File: src/rtl/ifetch_pkg.sv
// Shared types and constants for the instruction fetch unit.
//   fetch_state_t : fetch FSM states (REQ / WAIT / DROP)
//   fetch_entry_t : one queue entry {pc, instr[, fault]}
//   NOP_INSTR     : word substituted for out-of-range fetches
// Optional macro IFETCH_RANGE_CHECK_EN adds the per-entry fault bit.
package ifetch_pkg;

  localparam int DEF_ADDR_W  = 32;
  localparam int DEF_INSTR_W = 32;

  localparam logic [DEF_INSTR_W-1:0] NOP_INSTR = 32'h0000_0013;

  typedef enum logic [1:0] {
    REQ,
    WAIT,
    DROP
  } fetch_state_t;

  // Entry widths follow the package defaults; the unit's ADDR_W/INSTR_W
  // parameters must be left at these values.
  typedef struct packed {
    logic [DEF_ADDR_W-1:0]  pc;
    logic [DEF_INSTR_W-1:0] instr;
`ifdef IFETCH_RANGE_CHECK_EN
    logic                   fault;
`endif
  } fetch_entry_t;

endpackage

File: src/rtl/instr_fetch_unit_if.sv
// Bus bundle for the fetch unit: instruction-memory request/response
// channel plus the valid/ready channel toward decode.
//   master : fetch unit side
//   slave  : memory + decode side
// With IFETCH_RANGE_CHECK_EN defined, carries the if_fault sideband.
interface instr_fetch_unit_if #(
  parameter int ADDR_W  = 32,
  parameter int INSTR_W = 32
);
  logic               imem_req_valid;
  logic [ADDR_W-1:0]  imem_req_addr;
  logic               imem_req_ready;
  logic               imem_resp_valid;
  logic [INSTR_W-1:0] imem_resp_data;
  logic               if_valid;
  logic               if_ready;
  logic [ADDR_W-1:0]  if_pc;
  logic [INSTR_W-1:0] if_instr;
`ifdef IFETCH_RANGE_CHECK_EN
  logic               if_fault;
`endif

  modport master (
`ifdef IFETCH_RANGE_CHECK_EN
    output if_fault,
`endif
    output imem_req_valid, imem_req_addr,
    input  imem_req_ready, imem_resp_valid, imem_resp_data,
    output if_valid, if_pc, if_instr,
    input  if_ready
  );

  modport slave (
`ifdef IFETCH_RANGE_CHECK_EN
    input  if_fault,
`endif
    input  imem_req_valid, imem_req_addr,
    output imem_req_ready, imem_resp_valid, imem_resp_data,
    input  if_valid, if_pc, if_instr,
    output if_ready
  );

endinterface

File: src/rtl/ifetch_queue.sv
// Two-entry FIFO of fetch_entry_t with a registered head.
//   clk, rst   : clock, synchronous active-high reset
//   flush      : drop all entries (wins over push/pop)
//   push/din   : write an entry
//   pop        : consume the head; ignored when empty
//   head_valid : head entry present
//   head       : head entry (ent0 register)
//   count      : occupancy 0..2
module ifetch_queue
  import ifetch_pkg::*;
(
  input  logic         clk,
  input  logic         rst,
  input  logic         flush,
  input  logic         push,
  input  fetch_entry_t din,
  input  logic         pop,
  output logic         head_valid,
  output fetch_entry_t head,
  output logic [1:0]   count
);

  fetch_entry_t ent0, ent1;
  logic [1:0]   cnt;
  logic         do_pop;

  assign do_pop     = pop && (cnt != 2'd0);
  assign head_valid = (cnt != 2'd0);
  assign head       = ent0;
  assign count      = cnt;

  always_ff @(posedge clk) begin
    if (rst || flush) begin
      cnt <= 2'd0;
    end else begin
      case ({push, do_pop})
        2'b10: begin
          if (cnt == 2'd0)      ent0 <= din;
          else if (cnt == 2'd1) ent1 <= din;
          if (cnt != 2'd2) cnt <= cnt + 2'd1;
        end
        2'b01: begin
          ent0 <= ent1;
          cnt  <= cnt - 2'd1;
        end
        2'b11: begin
          // occupancy unchanged; new entry lands behind whatever remains
          if (cnt == 2'd1) begin
            ent0 <= din;
          end else begin
            ent0 <= ent1;
            ent1 <= din;
          end
        end
        default: ;
      endcase
    end
  end

  // The fetch credit rule keeps the producer from ever overfilling us.
  a_no_push_full: assert property (@(posedge clk) disable iff (rst || flush)
    !(push && (cnt == 2'd2) && !do_pop))
    else $error("ifetch_queue: push while full");

endmodule

File: src/rtl/instr_fetch_unit.sv
// Fetch stage downstream of the PC register. Issues one instruction-memory
// read at a time, buffers returned words in a 2-entry queue toward decode
// and drives the combinational next PC (hold / +4 / redirect target).
// Ports:
//   clk, rst        : clock, synchronous active-high reset
//   pc              : current fetch address (registered upstream)
//   next_pc         : combinational next value for the PC register
//   redirect_valid  : redirect from execute; flushes in-flight/buffered work
//   redirect_pc     : redirect target, low two bits ignored
//   bus (master)    : imem req/resp channel and decode valid/ready channel
// Optional macro IFETCH_RANGE_CHECK_EN: PCs >= IMEM_BYTES are not sent to
// memory; a NOP entry with if_fault=1 is queued instead.
module instr_fetch_unit
  import ifetch_pkg::*;
#(
  parameter int ADDR_W     = DEF_ADDR_W,
  parameter int INSTR_W    = DEF_INSTR_W,
  parameter int IMEM_BYTES = 1024
) (
  input  logic                clk,
  input  logic                rst,
  input  logic [ADDR_W-1:0]   pc,
  output logic [ADDR_W-1:0]   next_pc,
  input  logic                redirect_valid,
  input  logic [ADDR_W-1:0]   redirect_pc,
  instr_fetch_unit_if.master  bus
);

  fetch_state_t      state, state_n;
  logic [ADDR_W-1:0] req_pc;
  logic [1:0]        q_count;
  logic              q_push, q_head_valid;
  fetch_entry_t      q_din, q_head;
  logic              credit_ok, range_fault, req_fire, fault_push;
  logic              stale_resp;
  logic [1:0]        unused_rpc_lo;

  assign unused_rpc_lo = redirect_pc[1:0];

`ifdef IFETCH_RANGE_CHECK_EN
  assign range_fault = (pc >= ADDR_W'(IMEM_BYTES));
`else
  localparam int unused_imem_bytes = IMEM_BYTES;
  assign range_fault = 1'b0;
`endif

  // Only REQ has nothing outstanding, so count < 2 is the full credit test.
  assign credit_ok = (state == REQ) && (q_count < 2'd2) && !redirect_valid && !rst;

  always_ff @(posedge clk) begin
    if (rst) begin
      state  <= REQ;
      req_pc <= '0;
    end else begin
      state <= state_n;
      if (req_fire) req_pc <= pc;
    end
  end

  always_comb begin
    state_n            = state;
    q_push             = 1'b0;
    q_din              = '0;
    bus.imem_req_valid = 1'b0;
    req_fire           = 1'b0;
    fault_push         = 1'b0;
    case (state)
      REQ: begin
        if (credit_ok) begin
          if (range_fault) begin
            // out-of-range fetch completes locally without a memory access
            fault_push  = 1'b1;
            q_push      = 1'b1;
            q_din.pc    = pc;
            q_din.instr = NOP_INSTR;
`ifdef IFETCH_RANGE_CHECK_EN
            q_din.fault = 1'b1;
`endif
          end else begin
            bus.imem_req_valid = 1'b1;
            if (bus.imem_req_ready) begin
              req_fire = 1'b1;
              state_n  = WAIT;
            end
          end
        end
      end
      WAIT: begin
        if (redirect_valid) begin
          // a response in the redirect cycle is already stale
          state_n = bus.imem_resp_valid ? REQ : DROP;
        end else if (bus.imem_resp_valid) begin
          q_push      = 1'b1;
          q_din.pc    = req_pc;
          q_din.instr = bus.imem_resp_data;
          state_n     = REQ;
        end
      end
      DROP: begin
        if (bus.imem_resp_valid) state_n = REQ;
      end
      default: state_n = REQ;
    endcase
  end

  always_comb begin
    if (rst)                       next_pc = pc;
    else if (redirect_valid)       next_pc = {redirect_pc[ADDR_W-1:2], 2'b00};
    else if (req_fire || fault_push) next_pc = pc + ADDR_W'(4);
    else                           next_pc = pc;
  end

  ifetch_queue u_queue (
    .clk        (clk),
    .rst        (rst),
    .flush      (redirect_valid),
    .push       (q_push),
    .din        (q_din),
    .pop        (bus.if_ready),
    .head_valid (q_head_valid),
    .head       (q_head),
    .count      (q_count)
  );

  assign bus.imem_req_addr = pc;
  assign bus.if_valid      = q_head_valid;
  assign bus.if_pc         = q_head.pc;
  assign bus.if_instr      = q_head.instr;
`ifdef IFETCH_RANGE_CHECK_EN
  assign bus.if_fault      = q_head.fault;
`endif

  // A reset taken while a read is in flight leaves one legitimate late
  // response; remember that so the stray-response check can excuse it.
  always_ff @(posedge clk) begin
    if (rst)                      stale_resp <= stale_resp || (state != REQ);
    else if (bus.imem_resp_valid) stale_resp <= 1'b0;
  end

  a_no_stray_resp: assert property (@(posedge clk) disable iff (rst)
    (bus.imem_resp_valid && (state == REQ)) |-> stale_resp)
    else $error("instr_fetch_unit: imem response with nothing outstanding");

endmodule

File: src/flat_wrapper.sv
// flat-port wrapper written by rule: the top's interface ports become plain ports
module instr_fetch_unit_flat import ifetch_pkg::*;
#(
  parameter int ADDR_W     = DEF_ADDR_W,
  parameter int INSTR_W    = DEF_INSTR_W,
  parameter int IMEM_BYTES = 1024
)
  (clk, rst, pc, next_pc, redirect_valid, redirect_pc, bus_imem_req_valid, bus_imem_req_addr, bus_imem_req_ready, bus_imem_resp_valid, bus_imem_resp_data, bus_if_valid, bus_if_pc, bus_if_instr, bus_if_ready);
  instr_fetch_unit_if #(.ADDR_W(ADDR_W), .INSTR_W(INSTR_W)) bus_i ();
  input  logic clk;
  input  logic rst;
  input  logic [ADDR_W-1:0] pc;
  output logic [ADDR_W-1:0] next_pc;
  input  logic redirect_valid;
  input  logic [ADDR_W-1:0] redirect_pc;
  output wire logic [$bits(bus_i.imem_req_valid)-1:0] bus_imem_req_valid;
  output wire logic [$bits(bus_i.imem_req_addr)-1:0] bus_imem_req_addr;
  input wire logic [$bits(bus_i.imem_req_ready)-1:0] bus_imem_req_ready;
  input wire logic [$bits(bus_i.imem_resp_valid)-1:0] bus_imem_resp_valid;
  input wire logic [$bits(bus_i.imem_resp_data)-1:0] bus_imem_resp_data;
  output wire logic [$bits(bus_i.if_valid)-1:0] bus_if_valid;
  output wire logic [$bits(bus_i.if_pc)-1:0] bus_if_pc;
  output wire logic [$bits(bus_i.if_instr)-1:0] bus_if_instr;
  input wire logic [$bits(bus_i.if_ready)-1:0] bus_if_ready;
  assign bus_imem_req_valid = bus_i.imem_req_valid;
  assign bus_imem_req_addr = bus_i.imem_req_addr;
  assign bus_i.imem_req_ready = bus_imem_req_ready;
  assign bus_i.imem_resp_valid = bus_imem_resp_valid;
  assign bus_i.imem_resp_data = bus_imem_resp_data;
  assign bus_if_valid = bus_i.if_valid;
  assign bus_if_pc = bus_i.if_pc;
  assign bus_if_instr = bus_i.if_instr;
  assign bus_i.if_ready = bus_if_ready;
  instr_fetch_unit #(.ADDR_W(ADDR_W), .INSTR_W(INSTR_W), .IMEM_BYTES(IMEM_BYTES)) u_core (.clk(clk), .rst(rst), .pc(pc), .next_pc(next_pc), .redirect_valid(redirect_valid), .redirect_pc(redirect_pc), .bus(bus_i));
endmodule
File: config.mk
export PLATFORM = ihp-sg13g2
export DESIGN_NAME = instr_fetch_unit_flat
export DESIGN_NICKNAME = d
export VERILOG_FILES = /design/src/rtl/ifetch_pkg.sv /design/src/rtl/instr_fetch_unit_if.sv /design/src/rtl/ifetch_queue.sv /design/src/rtl/instr_fetch_unit.sv /design/src/flat_wrapper.sv
export SDC_FILE = /design/constraint.sdc
export NUM_CORES = 1
export LEC_CHECK = 0
export BUFFER_PORTS_ARGS = -buffer_cell sg13g2_buf_2
export CAP_MARGIN = 20
export CORE_UTILIZATION = 49
export DETAILED_ROUTE_END_ITERATION = 6
export PLACE_DENSITY = 0.84
export SKIP_LAST_GASP = 1
export SYNTH_ARGS = -nofsm -noshare
export SYNTH_HDL_FRONTEND = slang
export SYNTH_SLANG_ARGS = --single-unit
File: constraint.sdc
create_clock -name clk -period 1.25 [get_ports clk]
set_input_delay 0.0625 -clock clk [delete_from_list [all_inputs] [get_ports clk]]
set_output_delay 0.0625 -clock clk [all_outputs]
set_load 0.01 [all_outputs]
File: ihp-sg13g2_excerpts/config.mk
# Some lines of ihp-sg13g2/config.mk
# A value set with ?= is a default, which the design's own settings replace.
export DONT_USE_CELLS += \
sg13g2_lgcp_1 \
sg13g2_sighold \
sg13g2_slgcp_1 \
sg13g2_dfrbp_2
export CORE_MARGIN ?= 17.5
export PLACE_DENSITY ?= 0.65
export MIN_ROUTING_LAYER    ?= Metal2
export MAX_ROUTING_LAYER    ?= Metal5
File: ihp-sg13g2_excerpts/tech.lef
# Some lines of ihp-sg13g2/lef/sg13g2_tech.lef
LAYER Metal2
  TYPE ROUTING ;
  DIRECTION VERTICAL ;
  PITCH 0.48 ;
  WIDTH 0.20 ;
END Metal2
LAYER Metal3
  TYPE ROUTING ;
  DIRECTION HORIZONTAL ;
  PITCH 0.42 ;
  WIDTH 0.20 ;
END Metal3
LAYER Metal4
  TYPE ROUTING ;
  DIRECTION VERTICAL ;
  PITCH 0.48 ;
  WIDTH 0.20 ;
END Metal4
LAYER Metal5
  TYPE ROUTING ;
  DIRECTION HORIZONTAL ;
  PITCH 0.42 ;
  WIDTH 0.20 ;
END Metal5
# Some lines of ihp-sg13g2/lef/sg13g2_stdcell.lef
SITE CoreSite
  CLASS CORE ;
  SIZE 0.48 BY 3.78 ;
END CoreSite
File: ihp-sg13g2_excerpts/setRC.tcl
# Some lines of ihp-sg13g2/setRC.tcl
# kohm/um and pF/um, for estimates until the routed wires are extracted.
set_layer_rc -layer Metal2 -resistance 2.53519E-03 -capacitance 1.69121E-04
set_layer_rc -layer Metal3 -resistance 1.54329E-03 -capacitance 1.82832E-04
set_layer_rc -layer Metal4 -resistance 6.31424E-04 -capacitance 1.66454E-04
set_layer_rc -layer Metal5 -resistance 6.84051E-04 -capacitance 8.57431E-05
set_wire_rc -signal -resistance 2.07259E-03 -capacitance 1.73072E-04
set_wire_rc -clock -resistance 2.48603E-03 -capacitance 1.44812E-04
File: ihp-sg13g2_excerpts/cells.lib
/* Excerpt of the cell library that the flow read, with its values unchanged. It holds, for a
   selection of cell families, the type with the most total area after synthesis. Some cells of the
   worst setup path after synthesis are included. Some of that path's arcs have their delay table,
   in full. Everything else is left out. */
/* ihp-sg13g2/lib/sg13g2_stdcell_typ_1p20V_25C.lib */
library (sg13g2_stdcell_typ_1p20V_25C) {
  delay_model : table_lookup;
  capacitive_load_unit (1,pf);
  leakage_power_unit : "1pW";
  time_unit : "1ns";
  voltage_unit : "1V";
  input_threshold_pct_fall : 50;
  input_threshold_pct_rise : 50;
  nom_temperature : 25;
  nom_voltage : 1.2;
  output_threshold_pct_fall : 50;
  output_threshold_pct_rise : 50;
  slew_lower_threshold_pct_fall : 20;
  slew_lower_threshold_pct_rise : 20;
  slew_upper_threshold_pct_fall : 80;
  slew_upper_threshold_pct_rise : 80;
  operating_conditions (sg13g2_stdcell_typ_1p20V_25C) {
    process : 1;
    temperature : 25;
    voltage : 1.2;
  }
  lu_table_template (TIMING_DELAY_7x7ds1) {
    variable_1 : input_net_transition;
    variable_2 : total_output_net_capacitance;
  }
  cell (sg13g2_a22oi_1) {
    area : 10.8486;
    cell_leakage_power : 138.865;
    pin (Y) {
      direction : "output";
      function : "!((A1*A2)+(B1*B2))";
    }
    pin (A1) {
      direction : "input";
      capacitance : 0.00310361;
    }
    pin (A2) {
      direction : "input";
      capacitance : 0.00309569;
    }
    pin (B1) {
      direction : "input";
      capacitance : 0.00303787;
    }
    pin (B2) {
      direction : "input";
      capacitance : 0.00301539;
    }
  }
  cell (sg13g2_dfrbpq_1) {
    area : 48.9888;
    cell_leakage_power : 510.516;
    pin (Q) {
      direction : "output";
      function : "IQ";
    }
    pin (CLK) {
      direction : "input";
      capacitance : 0.00276968;
    }
    pin (D) {
      direction : "input";
      capacitance : 0.00141962;
    }
    pin (RESET_B) {
      direction : "input";
      capacitance : 0.00508666;
    }
    ff (IQ,IQN) {
      clear : "RESET_B'";
      clocked_on : "CLK";
      next_state : "D";
    }
  }
  cell (sg13g2_mux2_1) {
    area : 18.144;
    cell_leakage_power : 246.339;
    pin (X) {
      direction : "output";
      function : "(!S*A0)+(S*A1)";
    }
    pin (A0) {
      direction : "input";
      capacitance : 0.00278055;
    }
    pin (A1) {
      direction : "input";
      capacitance : 0.00288461;
    }
    pin (S) {
      direction : "input";
      capacitance : 0.00505031;
    }
  }
  cell (sg13g2_nand2_1) {
    area : 7.2576;
    cell_leakage_power : 81.2456;
    pin (Y) {
      direction : "output";
      function : "!(A*B)";
    }
    pin (A) {
      direction : "input";
      capacitance : 0.00288593;
    }
    pin (B) {
      direction : "input";
      capacitance : 0.00297812;
    }
  }
  cell (sg13g2_nor4_2) {
    area : 21.7728;
    pin (Y) {
      direction : "output";
      function : "!(A+B+C+D)";
      timing () {
        related_pin : "A";
        timing_sense : negative_unate;
        timing_type : combinational;
        cell_rise (TIMING_DELAY_7x7ds1) {
          index_1 ("0.0186, 0.0966, 0.174, 0.3294, 0.6408, 1.263, 2.5074");
          index_2 ("0.001, 0.0468, 0.078, 0.1296, 0.216, 0.36, 0.6");
          values ( \
            "0.111204, 0.386114, 0.570494, 0.875226, 1.38517, 2.23498, 3.65122", \
            "0.13666, 0.41212, 0.597162, 0.9026, 1.41326, 2.26325, 3.67965", \
            "0.153314, 0.431654, 0.616906, 0.92241, 1.43355, 2.28362, 3.69974", \
            "0.175937, 0.465974, 0.651832, 0.95763, 1.47227, 2.31937, 3.73643", \
            "0.202236, 0.523651, 0.715443, 1.02435, 1.53574, 2.3867, 3.80406", \
            "0.226634, 0.61119, 0.819002, 1.14323, 1.66535, 2.51877, 3.93516", \
            "0.251214, 0.738489, 0.981652, 1.3404, 1.89618, 2.77534, 4.20275" \
          );
        }
      }
    }
    pin (A) {
      direction : "input";
      capacitance : 0.00575888;
    }
    pin (B) {
      direction : "input";
      capacitance : 0.00571716;
    }
    pin (C) {
      direction : "input";
      capacitance : 0.00567206;
    }
    pin (D) {
      direction : "input";
      capacitance : 0.00553397;
    }
  }
  cell (sg13g2_o21ai_1) {
    area : 9.072;
    cell_leakage_power : 126.64;
    pin (Y) {
      direction : "output";
      function : "!((A1+A2)*B1)";
      timing () {
        related_pin : "A2";
        timing_sense : negative_unate;
        timing_type : combinational;
        cell_fall (TIMING_DELAY_7x7ds1) {
          index_1 ("0.0186, 0.0966, 0.174, 0.3294, 0.6408, 1.263, 2.5074");
          index_2 ("0.001, 0.0234, 0.039, 0.0648, 0.108, 0.18, 0.3");
          values ( \
            "0.0393224, 0.133673, 0.19786, 0.304057, 0.481726, 0.777599, 1.27088", \
            "0.0625656, 0.168741, 0.233757, 0.340186, 0.518086, 0.81456, 1.30742", \
            "0.0752713, 0.197652, 0.26575, 0.373535, 0.551716, 0.848064, 1.34173", \
            "0.0903018, 0.244209, 0.320506, 0.435625, 0.617644, 0.914489, 1.40805", \
            "0.105905, 0.314431, 0.408094, 0.540585, 0.739224, 1.04678, 1.54334", \
            "0.119384, 0.412472, 0.536391, 0.703169, 0.938571, 1.28172, 1.80436", \
            "0.127418, 0.532428, 0.707497, 0.935265, 1.23622, 1.65535, 2.25106" \
          );
        }
      }
    }
    pin (A1) {
      direction : "input";
      capacitance : 0.00337155;
    }
    pin (A2) {
      direction : "input";
      capacitance : 0.0033406;
    }
    pin (B1) {
      direction : "input";
      capacitance : 0.00320963;
    }
  }
}
**The excerpt's cells in the synthesized netlist**

Cells by type:

| cell | count | area of all instances (um2) |
|---|---|---|
| dfrbpq_1 | 164 | 8034.2 |
| mux2_1 | 68 | 1233.8 |
| nand2_1 | 146 | 1059.6 |
| o21ai_1 | 95 | 861.8 |
| a22oi_1 | 70 | 759.4 |
| nor4_2 | 2 | 43.5 |
| other types (27) | 309 | 2723.4 |
| all cells | 854 | 14715.8 |

**Cell delays on the worst setup path before layout**

Ideal clock, no wire load.

- Kind: reg2out
- Clock arrival at the launching flip-flop: 0.0000 ns

Arc by arc:

| cell | timing arc | edge in and out | slew at the input (ns) | load capacitance (pF) | cell delay (ns) | output arrival (ns) |
|---|---|---|---|---|---|---|
| dfrbpq_1 | CLK to Q | rise to fall | 0.0000 | 0.0168 | 0.1839 | 0.1839 |
| buf_16 | A to X | fall to fall | 0.0597 | 0.0289 | 0.0876 | 0.2715 |
| nor4_2 | A to Y | fall to rise | 0.0228 | 0.0204 | 0.2292 | 0.5007 |
| nand4_1 | C to Y | rise to fall | 0.2304 | 0.0036 | 0.1548 | 0.6555 |
| buf_4 | A to X | fall to fall | 0.0957 | 0.0200 | 0.1128 | 0.7683 |
| nor4_2 | C to Y | fall to rise | 0.0326 | 0.0204 | 0.2122 | 0.9805 |
| and4_1 | D to X | rise to rise | 0.2417 | 0.0035 | 0.2116 | 1.1921 |
| o21ai_1 | A2 to Y | rise to fall | 0.0431 | 0.0100 | 0.0860 | 1.2781 |

- Arrival: 1.2781 ns
- Required time: 1.1875 ns
- Slack: -0.0906 ns

==> results.md <==
- The flow ran to the end, but the final reports show violations.
- The final reports fail on fanout limit, setup timing.
- The pre-antenna-repair detailed-routing pass consisted of 4 iterations.
- The die extent in y is 208.3 um.
- The tightest min-delay check is of the input port to flop type.
- The number of nets at the end of the flow is 1533.
- In this run the count of I/O pins placed on the die edge is 232.
- The area of the die is 43400 um^2.
- The share of synthesized area in the top cell type comes to 0.5460.
- By area, the combinational part of the netlist is dominated by simple AND/OR/NAND/NOR gates.
- The worst pin sits at a relative slew slack of 0.9183.
- The ratio of final minimum period to clock period is 1.327.
- The end of the worst register-to-register path is u_core.u_queue.head[46]$_DFFE_PP_.
- The Metal2 layer wirelength in the final routing is 19980 um.
- In this run the cell area of the synthesized design comes to 14720 um^2.
- The pin count of the biggest net entering global routing is 17.
- The finished cells cover 22070 um^2.
- Clock-pin slew was measured on the worst setup and hold paths at 0.03 ns.
- The number of global-route vias before repair is 8433.
- For this block, the initial DRC count from the detailed router was 520.
- The share of total power dissipated in combinational logic is 0.061.
- Relative to the synthesized area, the layout overhead comes to 49.96%.
- The later-pin clock latency in the skew report is 0.37 ns.
- The mean area per synthesized cell is 17.23 um^2.
- The routed design uses 17490 um of Metal3 wire.
- The max-fanout violation count is 1.
- The clock power share is 0.408.
- Of the total power, the share spent switching nets is 0.1601.
- The setup slack of the worst register-to-register path is -0.24 ns.
- The register bit count reported by yosys is 164.
- The number of cells on the worst hold path is 4.
- The count of buffers added on input and output ports is 229.
- The share of the synthesized area in compound gates (AO/OA/AOI/OAI) is 0.1451.
- The simple-gate area share of the yosys netlist is 0.1547.
- For hold timing, the worst endpoint is u_core.req_pc[21]$_SDFFE_PP0P_.
- The smallest clock period supported by the final layout is computed as 1.659 ns.
- The placement row count is 45.
- The per-cell routed wire length is 27.43 um.
- The routed design uses 1857 um of Metal4 wire.
- In the routed design, unresolved DRC markers number 0.
- The total routing usage reported by global routing is 0.1147.
- The average vias per placed instance is 5.812.
- The H-tree was split into 5 levels.
- Setup violations remaining at the end of the flow were counted as 94.
- The placed instances occupy a cell area of 18620 um^2.
- In the final layout, the share of cells above drive strength 1 is 0.2943.
- Of the total power, registers draw 0.531.
- The post-synthesis xor/xnor area fraction is 0.004932.
- For the worst setup path, the data arrival time is 1.60 ns.
- The count of nets left with antenna violations once routing finished came out at 0.
- The routability-driven placement congestion ratio is 0.6189.
- For this run, the number of Yosys warnings is 1.
- For this floorplan the total number of well-tap instances is 0.
- The deepest clock path buffer count is 3.
- In this run the worst path has a maximum fanout of 5.
- The worst setup path is of the flop to output pin kind.
- The die is 208.3 um wide.
- The maximum clock frequency is 0.6027 GHz.
- The start point of the worst min-delay path is pc[21].
- The tree is rooted in a sg13g2_buf_8.
- The repair_antennas step left the layout with diodes totalling 0.
- Summed over all cells, the static leakage comes to 660.9 nW.
- After synthesis, the cell types taking the most area are sg13g2_dfrbpq_1 55%, sg13g2_mux2_1 8.4%, sg13g2_nand2_1 7.2%.
- The mux share of post-synthesis cell area is 0.08384.
- Dividing total power by cell area gives a power density of 612.6 nW/um^2.
- The via count is 8334.
- The primary flip-flop cell chosen by synthesis mapping is sg13g2_dfrbpq_1.
- The placed wire-length estimate is 26810 um.
- Synthesis instantiated 33 different standard cells from the library.
- Synthesis produced a netlist whose cell count is 854.
- In this run the power spent charging and discharging nets is 2.164 mW.
- Across all setup checks in the final design, the least slack found is -0.4092 ns.
- The worst setup path is captured at an output pin.
- After floorplanning, the core was sized to cover 29390 um^2.
- For this configuration, the core starts out at a cell density of 0.5007.
- The internal power summed over all cells is 11.36 mW.
- The largest area contributor in the synthesized netlist is sg13g2_dfrbpq_1.
- The number of antenna violations at the first check in global routing is 0.
- The startpoint identified for the worst register-to-register timing path is u_core.u_queue.count[1]$_SDFFE_PP0P_.
- For this run, the register share of the synthesized area comes to 0.5460.
- The maximum clock skew at final layout is 0.005851 ns.
- The overflow left after global routing is 0.
- Setup repair after global routing could not meet its margin everywhere.
- The cell depth of the worst flop-to-flop path is 13.
- The worst setup path is launched from a flop.
- The count of pins over their slew limit is 0.
- The critical path required time is 1.19 ns.
- The final hold violation count is 0.
- The measured slew at the worst slew-check pin is 0.2050 ns.
- The wire length of the first global-routing pass is 57480 um.
- The routed wire length is 39340 um.
- The count of clock tree sinks is 164.
- TritonCTS built the clock tree.
- The core occupancy in the finished layout is 0.7509.
- The max-capacitance violation count is 0.
- Buffers inserted during clock tree synthesis total 49.
- The highest ir drop seen on vdd is 8.779 mV.
## power groups by stage
| stage | Combinational (mW) | Clock, mW | Sequential, mW |
|---|---|---|---|
| finish | 0.822 | 5.52 | 7.18 |
| global route | 0.886 | 5.79 | 7.18 |
| CTS | 0.752 | 5.56 | 7.18 |
| detailed placement | 0.623 | 0 | 7.24 |
| global placement | 0.612 | 0 | 7.24 |
| floorplan | 0.299 | 0 | 7.23 |
## registers in the layout, summed over array words and instances, names as in the netlist
register,count
u_core.state,2
u_core.req_pc,32
u_core.u_queue.count,2
u_core.u_queue.head,64
u_core.u_queue.ent1,64
## metal layers
metal / share of wire / vias to the layer above / track usage
Metal1: - / 4108 / -
Metal2: 0.51 / 3885 / 0.2792
Metal3: 0.44 / 339 / 0.1843
Metal4: 0.047 / 2 / 0.005329
Metal5: 0.00018 / - / 0
## what timing repair did
action | in CTS | in global routing
gates resized for setup | 73 | 58
endpoints found under the setup margin | 92 | 186
setup buffers | 27 | 14
hold endpoints to repair | 88 | 0
hold buffers | 55 | 0
pin swaps | 43 | 47
## synthesized netlist by cell type (2+ instances only)
master,instances
sg13g2_nand3b_1,2
sg13g2_buf_2,2
sg13g2_mux2_1,68
sg13g2_a21o_1,2
sg13g2_and2_1,7
sg13g2_buf_4,2
sg13g2_nand2b_1,12
sg13g2_xor2_1,2
sg13g2_dfrbpq_1,164
sg13g2_a221oi_1,8
sg13g2_nor4_1,13
sg13g2_and3_1,4
sg13g2_or2_1,5
sg13g2_inv_1,28
sg13g2_nand4_1,9
sg13g2_nor3_1,34
sg13g2_o21ai_1,95
sg13g2_nand3_1,6
sg13g2_nand2_1,146
sg13g2_xnor2_1,3
sg13g2_a22oi_1,70
sg13g2_nor2_1,18
sg13g2_nor4_2,2
sg13g2_buf_1,98
sg13g2_and4_1,6
sg13g2_a21oi_1,41
## critical path, cell delays in order (launching register included)
cell and delay (ns):
sg13g2_dfrbpq_2 0.18, sg13g2_nor4_2 0.16, sg13g2_buf_2 0.13, sg13g2_nand2_2 0.11, sg13g2_buf_8 0.12, sg13g2_nor3_2 0.11, sg13g2_o21ai_1 0.12, sg13g2_a221oi_1 0.16
sg13g2_buf_2 0.13
## metrics by stage
step                total power, mW  hold WS, ns  TNS [ns]  setup slack, ns  cells
floorplan                     7.530       0.1206  -0.05875         -0.05794   1017
global placement              7.850       0.2003   -0.1552         -0.01723   1292
detailed placement            7.863       0.2089    -2.317          -0.1729   1294
CTS                           13.49     0.002488    -12.33          -0.3635   1424
global route                  13.86      0.01911    -27.08          -0.5165   1434
finish                        13.52      0.01717    -18.95          -0.4092   1434
## worst max-delay path by stage
stage	from	endpoint	cells after the start
6_report	u_core.u_queue.count[1]$_SDFFE_PP0P_	next_pc[19]	8
4_1_cts	u_core.u_queue.count[1]$_SDFFE_PP0P_	next_pc[30]	8
5_1_grt	u_core.u_queue.count[1]$_SDFFE_PP0P_	next_pc[30]	8
2_1_floorplan	u_core.u_queue.count[1]$_SDFFE_PP0P_	next_pc[31]	7
3_3_place_gp	u_core.state[0]$_SDFFE_PP0P_	u_core.u_queue.head[41]$_DFFE_PP_	8
3_5_place_dp	u_core.u_queue.count[1]$_SDFFE_PP0P_	u_core.u_queue.head[31]$_DFFE_PP_	10
## logic make-up after synthesis
logic type / Yosys count
simple gates: 269
xor+xnor: 5
flops: 164
compound gates: 216
mux: 68
other cells: 1
buf+inv: 131
## cells in the final DEF, fill, tap and decap left out, drive strengths merged
cell | synthesis | layout
or3 | 1 | 1
a21oi | 41 | 41
buf | 103 | 461
nand2 | 147 | 147
a21o | 2 | 2
o21ai | 95 | 95
nor3 | 34 | 34
nand2b | 12 | 12
nand3b | 2 | 2
and2 | 7 | 7
mux2 | 68 | 68
dlygate4sd3 | 0 | 55
nor2 | 18 | 18
xor2 | 2 | 2
or4 | 1 | 1
inv | 28 | 32
a22oi | 70 | 70
or2 | 5 | 5
nand3 | 6 | 6
xnor2 | 3 | 3
dfrbpq | 164 | 164
and3 | 4 | 4
nor4 | 15 | 15
tiehi | 1 | 164
nand4 | 9 | 9
nor2b | 2 | 2
and4 | 6 | 6
a221oi | 8 | 8
## cell type report
class / instances / area [um^2]
Multi-Input combinational cell: 558 / 6035
Timing Repair Buffer: 466 / 5126
Clock inverter: 4 / 21.77
Inverter: 28 / 152.4
Clock buffer: 50 / 1511
Tie cell: 164 / 1190
Fill cell: 1130 / 7321
Sequential cell: 164 / 8036
Power figures use the tool's default switching activity.
